### src/rtl/serial_frame_rx.sv
// serial_frame_rx
// Framing receiver that sits ahead of the byte-wide holding register in the
// serial datapath. It takes one line bit per clock and does no oversampling.
// It finds a start bit and shifts DATA_W data bits in LSB first. When
// PARITY_EN is set it checks a parity bit. It then checks the stop bit and
// presents each good word under a valid/ack handshake. All flops update on
// the falling edge of clk.
//
// Ports
//   clk         in   1       clock, falling-edge active
//   rst         in   1       asynchronous active-high reset
//   sin         in   1       serial line, idles high
//   data_ack    in   1       consumer accepts data_out while data_valid=1
//   data_out    out  DATA_W  last good word, bit0 = first data bit received
//   data_valid  out  1       data_out holds an unacknowledged word
//   busy        out  1       registered (state != IDLE)
//   frame_err   out  1       one-clock pulse: stop bit sampled low
//   parity_err  out  1       one-clock pulse: parity mismatch
//   overrun     out  1       sticky: a word replaced an unacknowledged word
module serial_frame_rx #(
  parameter int DATA_W     = 8,
  parameter int PARITY_EN  = 0,
  parameter int PARITY_ODD = 0
) (
  input  logic              clk,
  input  logic              rst,
  input  logic              sin,
  input  logic              data_ack,
  output logic [DATA_W-1:0] data_out,
  output logic              data_valid,
  output logic              busy,
  output logic              frame_err,
  output logic              parity_err,
  output logic              overrun
);

  localparam int CNT_W = $clog2(DATA_W);

  typedef enum logic [1:0] {IDLE, DATA, PARITY, STOP} state_t;

  state_t              state_q;
  logic [DATA_W-1:0]   shreg_q;
  logic [CNT_W-1:0]    bitCnt_q;
  logic                parityBad_q;
  logic                parityBad_d;
  logic                loadWord_d;

  // The XOR of the data bits and the parity bit must equal the configured
  // sense (1 for odd parity, 0 for even parity).
  assign parityBad_d = ((^shreg_q) ^ sin) != (PARITY_ODD != 0);

  // A word is delivered only when the stop bit is high and the parity
  // recorded for this frame was good.
  assign loadWord_d  = (state_q == STOP) && sin && !parityBad_q;

  // This block holds the framing FSM, the shift register and the handshake
  // outputs together. Every output is registered. The error pulses default
  // to 0, so each one lasts exactly one clock after the STOP edge.
  always_ff @(negedge clk or posedge rst) begin
    if (rst) begin
      state_q     <= IDLE;
      shreg_q     <= '0;
      bitCnt_q    <= '0;
      parityBad_q <= 1'b0;
      data_out    <= '0;
      data_valid  <= 1'b0;
      busy        <= 1'b0;
      frame_err   <= 1'b0;
      parity_err  <= 1'b0;
      overrun     <= 1'b0;
    end else begin
      frame_err  <= 1'b0;
      parity_err <= 1'b0;
      busy       <= (state_q != IDLE);

      // A load takes priority over an ack. A load while a word is still
      // pending and unacknowledged is an overrun. An ack on the same edge
      // as a load simply hands over to the new word.
      if (loadWord_d) begin
        data_out   <= shreg_q;
        data_valid <= 1'b1;
        if (data_valid && !data_ack) begin
          overrun <= 1'b1;
        end else if (data_ack) begin
          overrun <= 1'b0;
        end
      end else if (data_valid && data_ack) begin
        data_valid <= 1'b0;
        overrun    <= 1'b0;
      end

      case (state_q)
        IDLE: begin
          if (!sin) begin
            state_q  <= DATA;
            bitCnt_q <= '0;
          end
        end
        DATA: begin
          // New bits enter at the MSB, so the first bit received ends up
          // in bit 0 once all DATA_W bits are in.
          shreg_q  <= {sin, shreg_q[DATA_W-1:1]};
          bitCnt_q <= bitCnt_q + 1'b1;
          if (bitCnt_q == CNT_W'(DATA_W - 1)) begin
            state_q <= (PARITY_EN != 0) ? PARITY : STOP;
          end
        end
        PARITY: begin
          parityBad_q <= parityBad_d;
          state_q     <= STOP;
        end
        STOP: begin
          // A bad stop bit hides any parity result for the same frame.
          if (!sin) begin
            frame_err <= 1'b1;
          end else if (parityBad_q) begin
            parity_err <= 1'b1;
          end
          parityBad_q <= 1'b0;
          state_q     <= IDLE;
        end
        default: state_q <= IDLE;
      endcase
    end
  end

endmodule
### config.mk
export PLATFORM = asap7
export DESIGN_NAME = serial_frame_rx
export DESIGN_NICKNAME = d
export VERILOG_FILES = /design/src/rtl/serial_frame_rx.sv
export SDC_FILE = /design/constraint.sdc
export NUM_CORES = 1
export LEC_CHECK = 0
export BUFFER_PORTS_ARGS = -buffer_cell BUFx2_ASAP7_75t_R
export CELL_PAD_IN_SITES_DETAIL_PLACEMENT = 1
export CELL_PAD_IN_SITES_GLOBAL_PLACEMENT = 1
export CORE_MARGIN = 1.2
export CORE_UTILIZATION = 40
export CORNER = BC
export CTS_CLUSTER_DIAMETER = 5
export DETAILED_ROUTE_END_ITERATION = 10
export PLACE_DENSITY_LB_ADDON = 0.1
export SYNTH_ARGS = -nofsm -noshare
export SYNTH_HDL_FRONTEND = slang
export SYNTH_SLANG_ARGS = --single-unit
### constraint.sdc
# times in ps, capacitances in fF
create_clock -name clk -period 440 [get_ports clk]
set_input_delay 88 -clock clk [delete_from_list [all_inputs] [get_ports clk]]
set_output_delay 88 -clock clk [all_outputs]
set_load 2 [all_outputs]
==> run_summary.xml, run 1 <==
<?xml version="1.0" encoding="UTF-8"?>
<metrics>
  <group name="status">
    <metric name="run_status" unit="">completed</metric>
  </group>
  <group name="clock_tree">
    <metric name="clk-insertion-delay-late" unit="ps">50</metric>
    <metric name="cts.hold.buffers_added" unit="">0</metric>
    <metric name="cts_root_buf" unit="">BUFx2</metric>
    <metric name="cts-root-to-sink-buffers" unit="">2</metric>
    <metric name="cts_tree" unit="">done</metric>
    <metric name="clock_transition_at_the_register_clock_pins_on_the_worst_setup_and_hold_paths_after_cts" unit="ps">12</metric>
    <metric name="post-cts-setup-buffer-count" unit="">0</metric>
    <metric name="cts.htree.levels" unit="">1</metric>
    <metric name="cts_resized" unit="">0</metric>
    <metric name="cts-buffers-inserted" unit="">3</metric>
    <metric name="tritoncts_num_sinks" unit="">27</metric>
  </group>
  <group name="yosys">
    <metric name="synth_compound_gate_area_share" unit="">0.153</metric>
    <metric name="yosysWarningCount" unit="">1</metric>
    <metric name="post_synth_inst_count" unit="">125</metric>
    <metric name="post_synth_and_or_nand_nor_area_fraction" unit="">0.155</metric>
    <metric name="synthesis.area_per_instance" unit="µm²">0.156</metric>
    <metric name="synthAdderAreaFrac" unit="">0</metric>
    <metric name="dominant_combinational_cell_family_by_area_after_synthesis" unit="">simple AND/OR/NAND/NOR gates</metric>
    <metric name="library_cells_used_by_synthesis" unit="">24</metric>
    <metric name="synth.cell_area" unit="µm²">19.5</metric>
    <metric name="post_synthesis_xor_xnor_area_fraction" unit="">0.0697</metric>
    <metric name="synth-seq-area-share" unit="">0.526</metric>
    <metric name="synth-seq-cells" unit="">27</metric>
  </group>
  <group name="grt">
    <metric name="grt_first_pass_wirelength" unit="µm">572</metric>
    <metric name="globalRouteOverflowTotal" unit="">0</metric>
    <metric name="grt_pass1_vias" unit="">1446</metric>
    <metric name="grt_max_degree" unit="">28</metric>
    <metric name="grtUsageTotal" unit="">0.0495</metric>
  </group>
  <group name="power_and_ir_drop">
    <metric name="share_clk_of_total_power" unit="">0.150</metric>
    <metric name="proportion_of_total_power_due_to_net_switching" unit="">0.415</metric>
    <metric name="power.share.sequential" unit="">0.383</metric>
    <metric name="power.internal" unit="µW">310</metric>
    <metric name="p_sw" unit="µW">220</metric>
    <metric name="power_density" unit="nW/µm²">22000</metric>
    <metric name="power.leakage" unit="nW">11.0</metric>
    <metric name="totalPowerFinal" unit="µW">530</metric>
    <metric name="power.combinational.fraction" unit="">0.467</metric>
    <metric name="irDropWorstVdd" unit="µV">3840</metric>
  </group>
  <group name="timing">
    <metric name="setup-tns-final" unit="ps">0</metric>
    <metric name="skew" unit="ps">5.55</metric>
    <metric name="setup_repair_after_global_routing_missed_its_margin" unit="">no</metric>
    <metric name="setup_viol" unit="">0</metric>
    <metric name="measured_slew_at_the_worst_slew_check_pin" unit="ps">115</metric>
    <metric name="relSlewSlack" unit="">0.641</metric>
    <metric name="maxSlewViolCount" unit="">0</metric>
    <metric name="hold_violations" unit="">0</metric>
  </group>
  <group name="die">
    <metric name="top_level_ports" unit="">17</metric>
    <metric name="initial_core_util" unit="">0.417</metric>
    <metric name="core_area" unit="µm²">46.7</metric>
    <metric name="die-area" unit="µm²">87.9</metric>
    <metric name="rows" unit="">25</metric>
    <metric name="die-width" unit="µm">9.38</metric>
    <metric name="die_height" unit="µm">9.38</metric>
  </group>
  <group name="route">
    <metric name="m4_length" unit="µm">26</metric>
    <metric name="initial_drc_count" unit="">25</metric>
    <metric name="detailroute.via_count" unit="">1255</metric>
    <metric name="antenna_left" unit="">0</metric>
    <metric name="dr.pass1.iters" unit="">2</metric>
    <metric name="drc_errors" unit="">0</metric>
    <metric name="detail_route.vias_per_cell" unit="">5.12</metric>
    <metric name="wl_m2" unit="µm">123</metric>
    <metric name="wl_per_cell" unit="µm">1.29</metric>
    <metric name="routed_wl" unit="µm">317</metric>
    <metric name="m3WireLength" unit="µm">155</metric>
  </group>
  <group name="critical_path">
    <metric name="cp_cell_sequence" unit="">INVx1 -&gt; BUFx2</metric>
    <metric name="critical-path-slowest-cell" unit="">DFFASRHQNx1</metric>
    <metric name="critical_path_arrival" unit="ps">342</metric>
    <metric name="cp_data_required_time" unit="ps">352</metric>
    <metric name="crit_fanout" unit="">2</metric>
    <metric name="path_class" unit="">reg -&gt; out</metric>
    <metric name="critPathMaxStageDelay" unit="ps">44</metric>
    <metric name="type_of_element_launching_the_critical_path" unit="">flop</metric>
    <metric name="critPathTopFamily" unit="">flip-flops</metric>
    <metric name="crit_buf_inv" unit="">2</metric>
    <metric name="setup.worst_path.end_class" unit="">output port</metric>
  </group>
  <group name="finish">
    <metric name="stdcell_area" unit="µm²">24.1</metric>
    <metric name="fill_cells" unit="">342</metric>
    <metric name="synthToLayoutAreaGrowth" unit="%">23.9</metric>
    <metric name="post_route_cells_drive_above_1_share" unit="">0.221</metric>
    <metric name="layout.cells.most_common_list" unit="">INVx1, DFFASRHQNx1, TIEHIx1, BUFx2</metric>
    <metric name="layout.cells.most_common" unit="">INVx1</metric>
    <metric name="fin_nets" unit="">200</metric>
    <metric name="insertedDiodeCount" unit="">0</metric>
  </group>
  <group name="placed_design">
    <metric name="post_dp_cell_area" unit="µm²">22.6</metric>
    <metric name="dpl.hpwl" unit="µm">223</metric>
    <metric name="io_buffer_count" unit="">16</metric>
    <metric name="gpl.final_weighted_congestion" unit="">0.479</metric>
  </group>
  <group name="hold_path">
    <metric name="worst_hold_path_type" unit="">reg -&gt; reg</metric>
  </group>
  <group name="job">
    <metric name="maxCapViolations" unit="">0</metric>
  </group>
</metrics>
## layer usage
layer  vias to the layer above  part of all wire  track usage
M3                          56              0.49       0.0984
M6                           0                 0            0
M5                           0             0.035       0.0233
M7                           -                 0            0
M1                         496                 -            -
M2                         680              0.39       0.0957
M4                          23             0.082       0.0252
## sequential cells by signal, indices dropped and copies added, names as in the netlist
register and flops:
data_out 8, shreg_q 8, bitCnt_q 3, state_q 2, busy 1, data_valid 1
frame_err 1, overrun 1, parityBad_q 1, parity_err 1
## synthesized netlist by cell type
cell / number / share of area
BUFx2: 1 / 0.0037
NOR2x2: 1 / 0.0075
BUFx6f: 3 / 0.022
XOR2x2: 2 / 0.016
XNOR2x2: 1 / 0.0082
AOI21x1: 8 / 0.048
AO21x1: 2 / 0.0090
DFFASRHQNx1: 27 / 0.53
OAI22x1: 1 / 0.0075
BUFx12f: 1 / 0.013
XNOR2x1: 5 / 0.045
NOR2x1: 2 / 0.0090
NAND2x1: 11 / 0.049
AND3x1: 12 / 0.054
TIEHIx1: 1 / 0.0022
INVx2: 1 / 0.0030
AO22x2: 1 / 0.0075
OR4x1: 1 / 0.0052
INVx1: 23 / 0.052
OAI21x1: 3 / 0.018
AND2x2: 2 / 0.0090
OA21x2: 12 / 0.063
OR3x1: 3 / 0.013
NAND2x2: 1 / 0.0075
## logic make-up after synthesis
kind of cell / count (synthesis)
AO/OA/AOI/OAI: 27
XOR/XNOR: 8
flip-flops: 27
other: 1
buffers and inverters: 29
AND/OR/NAND/NOR: 33
## cell type report
class | count | area (µm²) | area share
tie | 27 | 1.18 | 0.0490
sequential | 27 | 10.2 | 0.424
timing repair buffer | 19 | 1.43 | 0.0593
multi-input combinational | 68 | 7.35 | 0.305
inverter | 23 | 1.02 | 0.0423
tap | 50 | 1.46 | 0.0605
clock buffer | 3 | 0.219 | 0.00907
clock inverter | 28 | 1.22 | 0.0508
## through the flow
step / hold slack [ps] / worst slack (ps) / utilization / std cells
after floorplan: 36.9 / 43.5 / - / 151
after CTS: 39.2 / 1.50 / 0.515 / 244
after global placement: 38.1 / 18.9 / 0.485 / 214
after global routing: 40.7 / 3.26 / 0.517 / 245
after detailed placement: 39.0 / 17.7 / 0.485 / 214
final: 39.2 / 9.72 / 0.517 / 245
## power by group through the flow
stage,Sequential (mW),Clock (mW),Combinational [mW]
final,0.203,0.0795,0.248
after detailed placement,0.207,0.0190,0.247
after global routing,0.207,0.0893,0.262
after global placement,0.205,0.0190,0.244
after floorplan,0.190,0.0190,0.232
after CTS,0.204,0.0809,0.248
## path summary, 6_finish.rpt
kind / start / to / slack, ps / cells after the start
worst max-delay path: data_valid / data_valid / 10 / 2
worst min-delay path: overrun / overrun / 39 / 1
worst max register to register: state_q[1] / data_out[4] / 232 / 5
worst min register to register: overrun / overrun / 39 / 1
max in group asynchronous: rst / shreg_q[4] / 140 / 3
min in group asynchronous: rst / frame_err / 280 / 3
Note: power is estimated with default switching activity, not from simulation.
==> inputs of run 2 (changes only) <==
- ABC_AREA: unset -> 1
==> run 2 against run 1 <==
Compared with the run above:
- via count decreased by 4.5%
- clock power increased by 3.9%
- clock-buffer cell count stayed put
- synthesized area is 1.3% lower
- sequential share of layout area is 0.13 points lower
- critical endpoint unchanged
- largest cell class unchanged
==> run_summary.xml, run 2 <==
<?xml version="1.0" encoding="UTF-8"?>
<metrics>
  <group name="yosys">
    <metric name="yosysWarningCount" unit="">1</metric>
    <metric name="synthesis.area_per_instance" unit="µm²">0.158</metric>
    <metric name="ys_async_sr_fraction" unit="">1.00</metric>
    <metric name="post_synth_most_frequent_cells" unit="">DFFASRHQNx1, INVx1, OA21x2</metric>
    <metric name="yosys-top-cells-area" unit="">DFFASRHQNx1, OAI21x1, OA21x2</metric>
    <metric name="synth-seq-cells" unit="">27</metric>
    <metric name="library_cells_used_by_synthesis" unit="">21</metric>
    <metric name="yosys_most_used_dff" unit="">DFFASRHQNx1</metric>
    <metric name="synth-seq-area-share" unit="">0.533</metric>
    <metric name="post_synth_inst_count" unit="">122</metric>
    <metric name="synth.cell_area" unit="µm²">19.2</metric>
    <metric name="post-synth-top-area-cell" unit="">DFFASRHQNx1</metric>
    <metric name="synth_most_common_cell" unit="">DFFASRHQNx1</metric>
    <metric name="synth_top_area_frac" unit="">0.533</metric>
  </group>
  <group name="clock_tree">
    <metric name="cts-buffers-inserted" unit="">3</metric>
    <metric name="tritoncts_num_sinks" unit="">27</metric>
    <metric name="cts_tree" unit="">done</metric>
    <metric name="cts.htree.levels" unit="">1</metric>
    <metric name="clock_transition_at_the_register_clock_pins_on_the_worst_setup_and_hold_paths_after_cts" unit="ps">12</metric>
    <metric name="cts_root_buf" unit="">BUFx2</metric>
    <metric name="cts-root-to-sink-buffers" unit="">2</metric>
    <metric name="cts.hold.buffers_added" unit="">0</metric>
    <metric name="clk-insertion-delay-late" unit="ps">51</metric>
  </group>
  <group name="critical_path">
    <metric name="path_class" unit="">reg -&gt; out</metric>
    <metric name="cp_cell_sequence" unit="">INVx2 -&gt; BUFx2</metric>
    <metric name="critical_path_arrival" unit="ps">341</metric>
    <metric name="critical-path-slowest-cell" unit="">DFFASRHQNx1</metric>
    <metric name="type_of_element_launching_the_critical_path" unit="">flop</metric>
    <metric name="critPathTopFamily" unit="">flip-flops</metric>
    <metric name="cp_data_required_time" unit="ps">352</metric>
    <metric name="crit_buf_inv" unit="">2</metric>
    <metric name="critPathMaxStageDelay" unit="ps">42</metric>
    <metric name="setup.worst_path.end_class" unit="">output port</metric>
    <metric name="crit_fanout" unit="">4</metric>
  </group>
  <group name="grt">
    <metric name="globalRouteOverflowTotal" unit="">0</metric>
    <metric name="grt_first_pass_wirelength" unit="µm">576</metric>
    <metric name="grt_max_degree" unit="">28</metric>
    <metric name="grtUsageTotal" unit="">0.0505</metric>
    <metric name="grt_pass1_vias" unit="">1339</metric>
  </group>
  <group name="die">
    <metric name="rows" unit="">25</metric>
    <metric name="die_height" unit="µm">9.33</metric>
    <metric name="top_level_ports" unit="">17</metric>
    <metric name="die-width" unit="µm">9.33</metric>
    <metric name="core_area" unit="µm²">46.3</metric>
    <metric name="initial_core_util" unit="">0.415</metric>
    <metric name="die-area" unit="µm²">87.1</metric>
  </group>
  <group name="route">
    <metric name="m3WireLength" unit="µm">165</metric>
    <metric name="antenna_left" unit="">0</metric>
    <metric name="detail_route.vias_per_cell" unit="">4.91</metric>
    <metric name="wl_m2" unit="µm">124</metric>
    <metric name="routed_wl" unit="µm">322</metric>
    <metric name="m4_length" unit="µm">22</metric>
    <metric name="detailroute.via_count" unit="">1198</metric>
    <metric name="drc_errors" unit="">0</metric>
    <metric name="initial_drc_count" unit="">52</metric>
    <metric name="dr.pass1.iters" unit="">2</metric>
    <metric name="wl_per_cell" unit="µm">1.32</metric>
  </group>
  <group name="placed_design">
    <metric name="gpl.final_weighted_congestion" unit="">0.487</metric>
    <metric name="io_buffer_count" unit="">16</metric>
    <metric name="dpl.hpwl" unit="µm">233</metric>
  </group>
  <group name="finish">
    <metric name="insertedDiodeCount" unit="">0</metric>
    <metric name="finish.utilization" unit="">0.523</metric>
    <metric name="post_route_cells_drive_above_1_share" unit="">0.247</metric>
    <metric name="layout.cells.most_common" unit="">INVx1</metric>
    <metric name="registers_with_the_most_flip_flops" unit="">data_out x8, shreg_q x8, bitCnt_q x3</metric>
    <metric name="synthToLayoutAreaGrowth" unit="%">25.9</metric>
    <metric name="fill_cells" unit="">344</metric>
    <metric name="layout.cells.most_common_list" unit="">INVx1, DFFASRHQNx1, TIEHIx1, BUFx2, OA21x2</metric>
    <metric name="fin_nets" unit="">199</metric>
  </group>
  <group name="power_and_ir_drop">
    <metric name="power.combinational.fraction" unit="">0.484</metric>
    <metric name="share_clk_of_total_power" unit="">0.157</metric>
    <metric name="irDropWorstVdd" unit="µV">3640</metric>
    <metric name="p_sw" unit="µW">226</metric>
    <metric name="power.internal" unit="µW">301</metric>
    <metric name="proportion_of_total_power_due_to_net_switching" unit="">0.429</metric>
    <metric name="power.share.sequential" unit="">0.359</metric>
    <metric name="power_density" unit="nW/µm²">21800</metric>
    <metric name="power.leakage" unit="nW">10.4</metric>
    <metric name="totalPowerFinal" unit="µW">527</metric>
  </group>
  <group name="timing">
    <metric name="fin_worst_hold_slack" unit="ps">41.1</metric>
    <metric name="hold_violations" unit="">0</metric>
    <metric name="skew" unit="ps">6.09</metric>
    <metric name="setup_repair_after_global_routing_missed_its_margin" unit="">no</metric>
    <metric name="setup_viol" unit="">0</metric>
    <metric name="maxSlewViolCount" unit="">0</metric>
    <metric name="setup-tns-final" unit="ps">0</metric>
    <metric name="measured_slew_at_the_worst_slew_check_pin" unit="ps">96.0</metric>
    <metric name="relSlewSlack" unit="">0.700</metric>
  </group>
  <group name="job">
    <metric name="maxCapViolations" unit="">0</metric>
  </group>
  <group name="status">
    <metric name="run_status" unit="">completed</metric>
  </group>
  <group name="hold_path">
    <metric name="worst_hold_path_type" unit="">reg -&gt; reg</metric>
  </group>
</metrics>
## run 2: changes by cell type after synthesis, sizes merged, moves of 2 or more
cell,before,now
XOR2,2,7
OR3,3,0
AOI21,8,1
XNOR2,6,1
AND3,12,2
NOR2,3,10
NAND2,12,10
OAI21,3,11
AO21,2,11
BUF,5,3
## run 2: worst reg2reg max path, delay by kind of cell, from the launching register on
family / cells / stage delay [ps]
DFF: 1 / 81
buffers and inverters: 1 / 26
AOI/OAI and AO/OA: 1 / 17
and+or+nand+nor: 3 / 64
## run 2: what timing repair did
item / 4_1_cts / 5_1_grt
setup buffers: 0 / 0
endpoints found under the setup margin: 0 / 1
endpoints found under the hold margin: 0 / 0
resized for setup: 0 / 1
## run 2: layer usage
layer / GRT usage / share of wire / vias to the layer above
M6: 0 / 0 / 0
M5: 0.0218 / 0.031 / 0
M3: 0.101 / 0.51 / 47
M4: 0.0261 / 0.068 / 19
M7: 0 / 0 / -
M2: 0.0984 / 0.39 / 650
M1: - / - / 482
## run 2: power by group through the flow
stage	registers [mW]	clock network, mW	logic, mW
2_1_floorplan	0.183	0.0190	0.229
4_1_cts	0.190	0.0838	0.258
5_1_grt	0.193	0.0926	0.269
3_5_place_dp	0.192	0.0190	0.257
3_3_place_gp	0.191	0.0190	0.254
6_report	0.189	0.0826	0.255
## run 2: cell families after synthesis
kind of cell	after synthesis	share of synthesized area
AO/OA/AOI/OAI	35	0.187
XOR/XNOR	8	0.0713
buffers and inverters	27	0.0880
flip-flops	27	0.533
other	1	0.00228
AND/OR/NAND/NOR	24	0.118
## run 2: path summary, 6_finish.rpt
| path | from | to | slack [ps] | cells past startpoint |
|---|---|---|---|---|
| max in group asynchronous | rst | data_out[4] | 139 | 3 |
| min in group asynchronous | rst | busy | 279 | 3 |
| worst max-delay path | data_valid | data_valid | 11 | 2 |
| worst max register to register | state_q[1] | data_out[1] | 234 | 5 |
| worst min-delay path | bitCnt_q[1] | bitCnt_q[1] | 41 | 1 |
| worst min register to register | bitCnt_q[1] | bitCnt_q[1] | 41 | 1 |
## run 2: layout make-up
type	instances	area [µm²]	area share
clock buffers	3	0.219	0.00904
repair buffers	19	1.49	0.0615
flip-flops and latches	27	10.2	0.423
tie cells	27	1.18	0.0488
clock inverters	28	1.25	0.0518
multi-input cells	67	7.25	0.300
inverters	23	1.11	0.0458
well taps	50	1.46	0.0603
## run 2: through the flow
step	setup WS [ps]	area, µm²	instances
floorplan	48.9	20.4	148
detailed placement	19.1	22.7	214
finish	10.7	24.2	244
global route	2.06	24.2	244
CTS	7.57	24.2	244
global placement	21.1	22.7	214
==> inputs of run 3 (changes only) <==
- BUFFER_PORTS_ARGS: -buffer_cell BUFx2_ASAP7_75t_R -> unset
- DONT_BUFFER_PORTS: unset -> 1
- clock period: 440 -> 435 ps (I/O delays scaled with it)
==> run 3 against run 2 <==
Compared with the run above:
- setup slack improved by 11 ps
- clock power fell by 3.8%
- sequential cell count did not move
- worst hold slack improved by 0.076 ps
- critical path depth fell by 1
- routed wire length fell by 1.9%
- final cell count fell by 6.1%
- first-iteration DRC count fell by 71%
- sequential power barely moved
- clock-buffer cell count did not move
- critical path type unchanged
- largest power group unchanged
==> run_summary.xml, run 3 (same netlist as run 2, synthesis figures left out) <==
<?xml version="1.0" encoding="UTF-8"?>
<metrics>
  <group name="status">
    <metric name="run_status" unit="">completed</metric>
  </group>
  <group name="placed_design">
    <metric name="post_dp_cell_area" unit="µm²">21.6</metric>
    <metric name="io_buffer_count" unit="">0</metric>
    <metric name="gpl.final_weighted_congestion" unit="">0.487</metric>
    <metric name="dpl.hpwl" unit="µm">234</metric>
  </group>
  <group name="clock_tree">
    <metric name="tritoncts_num_sinks" unit="">27</metric>
    <metric name="cts.hold.buffers_added" unit="">0</metric>
    <metric name="clock_transition_at_the_register_clock_pins_on_the_worst_setup_and_hold_paths_after_cts" unit="ps">12</metric>
    <metric name="post-cts-setup-buffer-count" unit="">0</metric>
    <metric name="cts_tree" unit="">done</metric>
    <metric name="cts.htree.levels" unit="">1</metric>
    <metric name="cts_resized" unit="">0</metric>
    <metric name="cts-root-to-sink-buffers" unit="">2</metric>
    <metric name="clk-insertion-delay-late" unit="ps">50</metric>
    <metric name="cts_root_buf" unit="">BUFx2</metric>
    <metric name="cts-buffers-inserted" unit="">3</metric>
  </group>
  <group name="critical_path">
    <metric name="cp_data_required_time" unit="ps">348</metric>
    <metric name="critPathMaxStageDelay" unit="ps">39</metric>
    <metric name="type_of_element_launching_the_critical_path" unit="">flop</metric>
    <metric name="critical-path-slowest-cell" unit="">DFFASRHQNx1</metric>
    <metric name="crit_fanout" unit="">4</metric>
    <metric name="critical_path_arrival" unit="ps">326</metric>
    <metric name="crit_buf_inv" unit="">1</metric>
    <metric name="path_class" unit="">reg -&gt; out</metric>
    <metric name="critPathTopFamily" unit="">flip-flops</metric>
    <metric name="cp_cell_sequence" unit="">INVx1</metric>
    <metric name="setup.worst_path.end_class" unit="">output port</metric>
  </group>
  <group name="die">
    <metric name="top_level_ports" unit="">17</metric>
    <metric name="initial_core_util" unit="">0.415</metric>
    <metric name="die-area" unit="µm²">87.1</metric>
    <metric name="die_height" unit="µm">9.33</metric>
    <metric name="die-width" unit="µm">9.33</metric>
    <metric name="rows" unit="">25</metric>
    <metric name="core_area" unit="µm²">46.3</metric>
  </group>
  <group name="route">
    <metric name="m4_length" unit="µm">31</metric>
    <metric name="routed_wl" unit="µm">316</metric>
    <metric name="antenna_left" unit="">0</metric>
    <metric name="dr.pass1.iters" unit="">2</metric>
    <metric name="initial_drc_count" unit="">15</metric>
    <metric name="wl_m2" unit="µm">117</metric>
    <metric name="drc_errors" unit="">0</metric>
    <metric name="m3WireLength" unit="µm">152</metric>
    <metric name="detail_route.vias_per_cell" unit="">5.09</metric>
    <metric name="wl_per_cell" unit="µm">1.38</metric>
    <metric name="detailroute.via_count" unit="">1165</metric>
  </group>
  <group name="hold_path">
    <metric name="worst_hold_path_type" unit="">reg -&gt; reg</metric>
  </group>
  <group name="timing">
    <metric name="setup_repair_after_global_routing_missed_its_margin" unit="">no</metric>
    <metric name="relSlewSlack" unit="">0.699</metric>
    <metric name="hold_violations" unit="">0</metric>
    <metric name="maxSlewViolCount" unit="">0</metric>
    <metric name="setup-tns-final" unit="ps">0</metric>
    <metric name="setup_viol" unit="">0</metric>
    <metric name="fin_worst_hold_slack" unit="ps">41.2</metric>
    <metric name="measured_slew_at_the_worst_slew_check_pin" unit="ps">96.4</metric>
    <metric name="skew" unit="ps">5.43</metric>
  </group>
  <group name="grt">
    <metric name="grt_max_degree" unit="">28</metric>
    <metric name="grt_first_pass_wirelength" unit="µm">558</metric>
    <metric name="globalRouteOverflowTotal" unit="">0</metric>
    <metric name="grt_pass1_vias" unit="">1324</metric>
    <metric name="grtUsageTotal" unit="">0.0488</metric>
  </group>
  <group name="finish">
    <metric name="synthToLayoutAreaGrowth" unit="%">19.7</metric>
    <metric name="insertedDiodeCount" unit="">0</metric>
    <metric name="fin_nets" unit="">184</metric>
    <metric name="layout.cells.most_common" unit="">INVx1</metric>
    <metric name="layout.cells.most_common_list" unit="">INVx1, DFFASRHQNx1, TIEHIx1, OA21x2, OAI21x1</metric>
    <metric name="stdcell_area" unit="µm²">23.0</metric>
    <metric name="registers_with_the_most_flip_flops" unit="">data_out x8, shreg_q x8, bitCnt_q x3</metric>
    <metric name="post_route_cells_drive_above_1_share" unit="">0.173</metric>
  </group>
  <group name="power_and_ir_drop">
    <metric name="irDropWorstVdd" unit="µV">3580</metric>
    <metric name="power_density" unit="nW/µm²">22100</metric>
    <metric name="power.leakage" unit="nW">9.59</metric>
  </group>
  <group name="job">
    <metric name="maxCapViolations" unit="">0</metric>
  </group>
</metrics>
run 3: path summary, 6_finish.rpt:
| path | start | cells after the start | endpoint | slack (ps) |
|---|---|---|---|---|
| hold reg to reg | bitCnt_q[1] | 1 | bitCnt_q[1] | 41 |
| max in group asynchronous | rst | 2 | data_out[4] | 151 |
| min in group asynchronous | rst | 2 | parity_err | 266 |
| setup reg to reg | state_q[1] | 5 | data_out[2] | 230 |
| setup / recovery | data_valid | 1 | data_valid | 22 |
| hold / removal | bitCnt_q[1] | 1 | bitCnt_q[1] | 41 |
run 3: power breakdown:
part | switching, mW | leakage (nW) | total, mW | internal (mW)
Clock | 0.0543 | 0.587 | 0.0795 | 0.0252
Combinational | 0.124 | 5.94 | 0.238 | 0.114
Sequential | 0.0436 | 3.07 | 0.191 | 0.148
Total | 0.222 | 9.59 | 0.509 | 0.287
run 3: per-layer routing:
layer,GRT usage,up-vias,part of all wire
M7,0,-,0
M6,0,0,0
M5,0.0228,0,0.044
M4,0.0270,19,0.098
M3,0.0974,53,0.48
M2,0.0923,642,0.37
M1,-,451,-
run 3: per-stage QoR:
stage          setup WS [ps]  power (mW)   util  cells
2_1_floorplan           47.4       0.436      -    148
3_3_place_gp            42.3       0.449  0.467    199
3_5_place_dp            41.2       0.453  0.467    199
4_1_cts                 21.4       0.514  0.497    229
5_1_grt                 17.8       0.534  0.497    229
6_report                22.2       0.509  0.497    229
run 3: cell type report:
class,instances,area (µm²)
clock buffers,3,0.219
clock inverters,28,1.22
well taps,50,1.46
inverters,23,1.09
tie cells,27,1.18
multi-input cells,67,7.25
repair buffers,4,0.350
fillers,338,23.3
flip-flops and latches,27,10.2
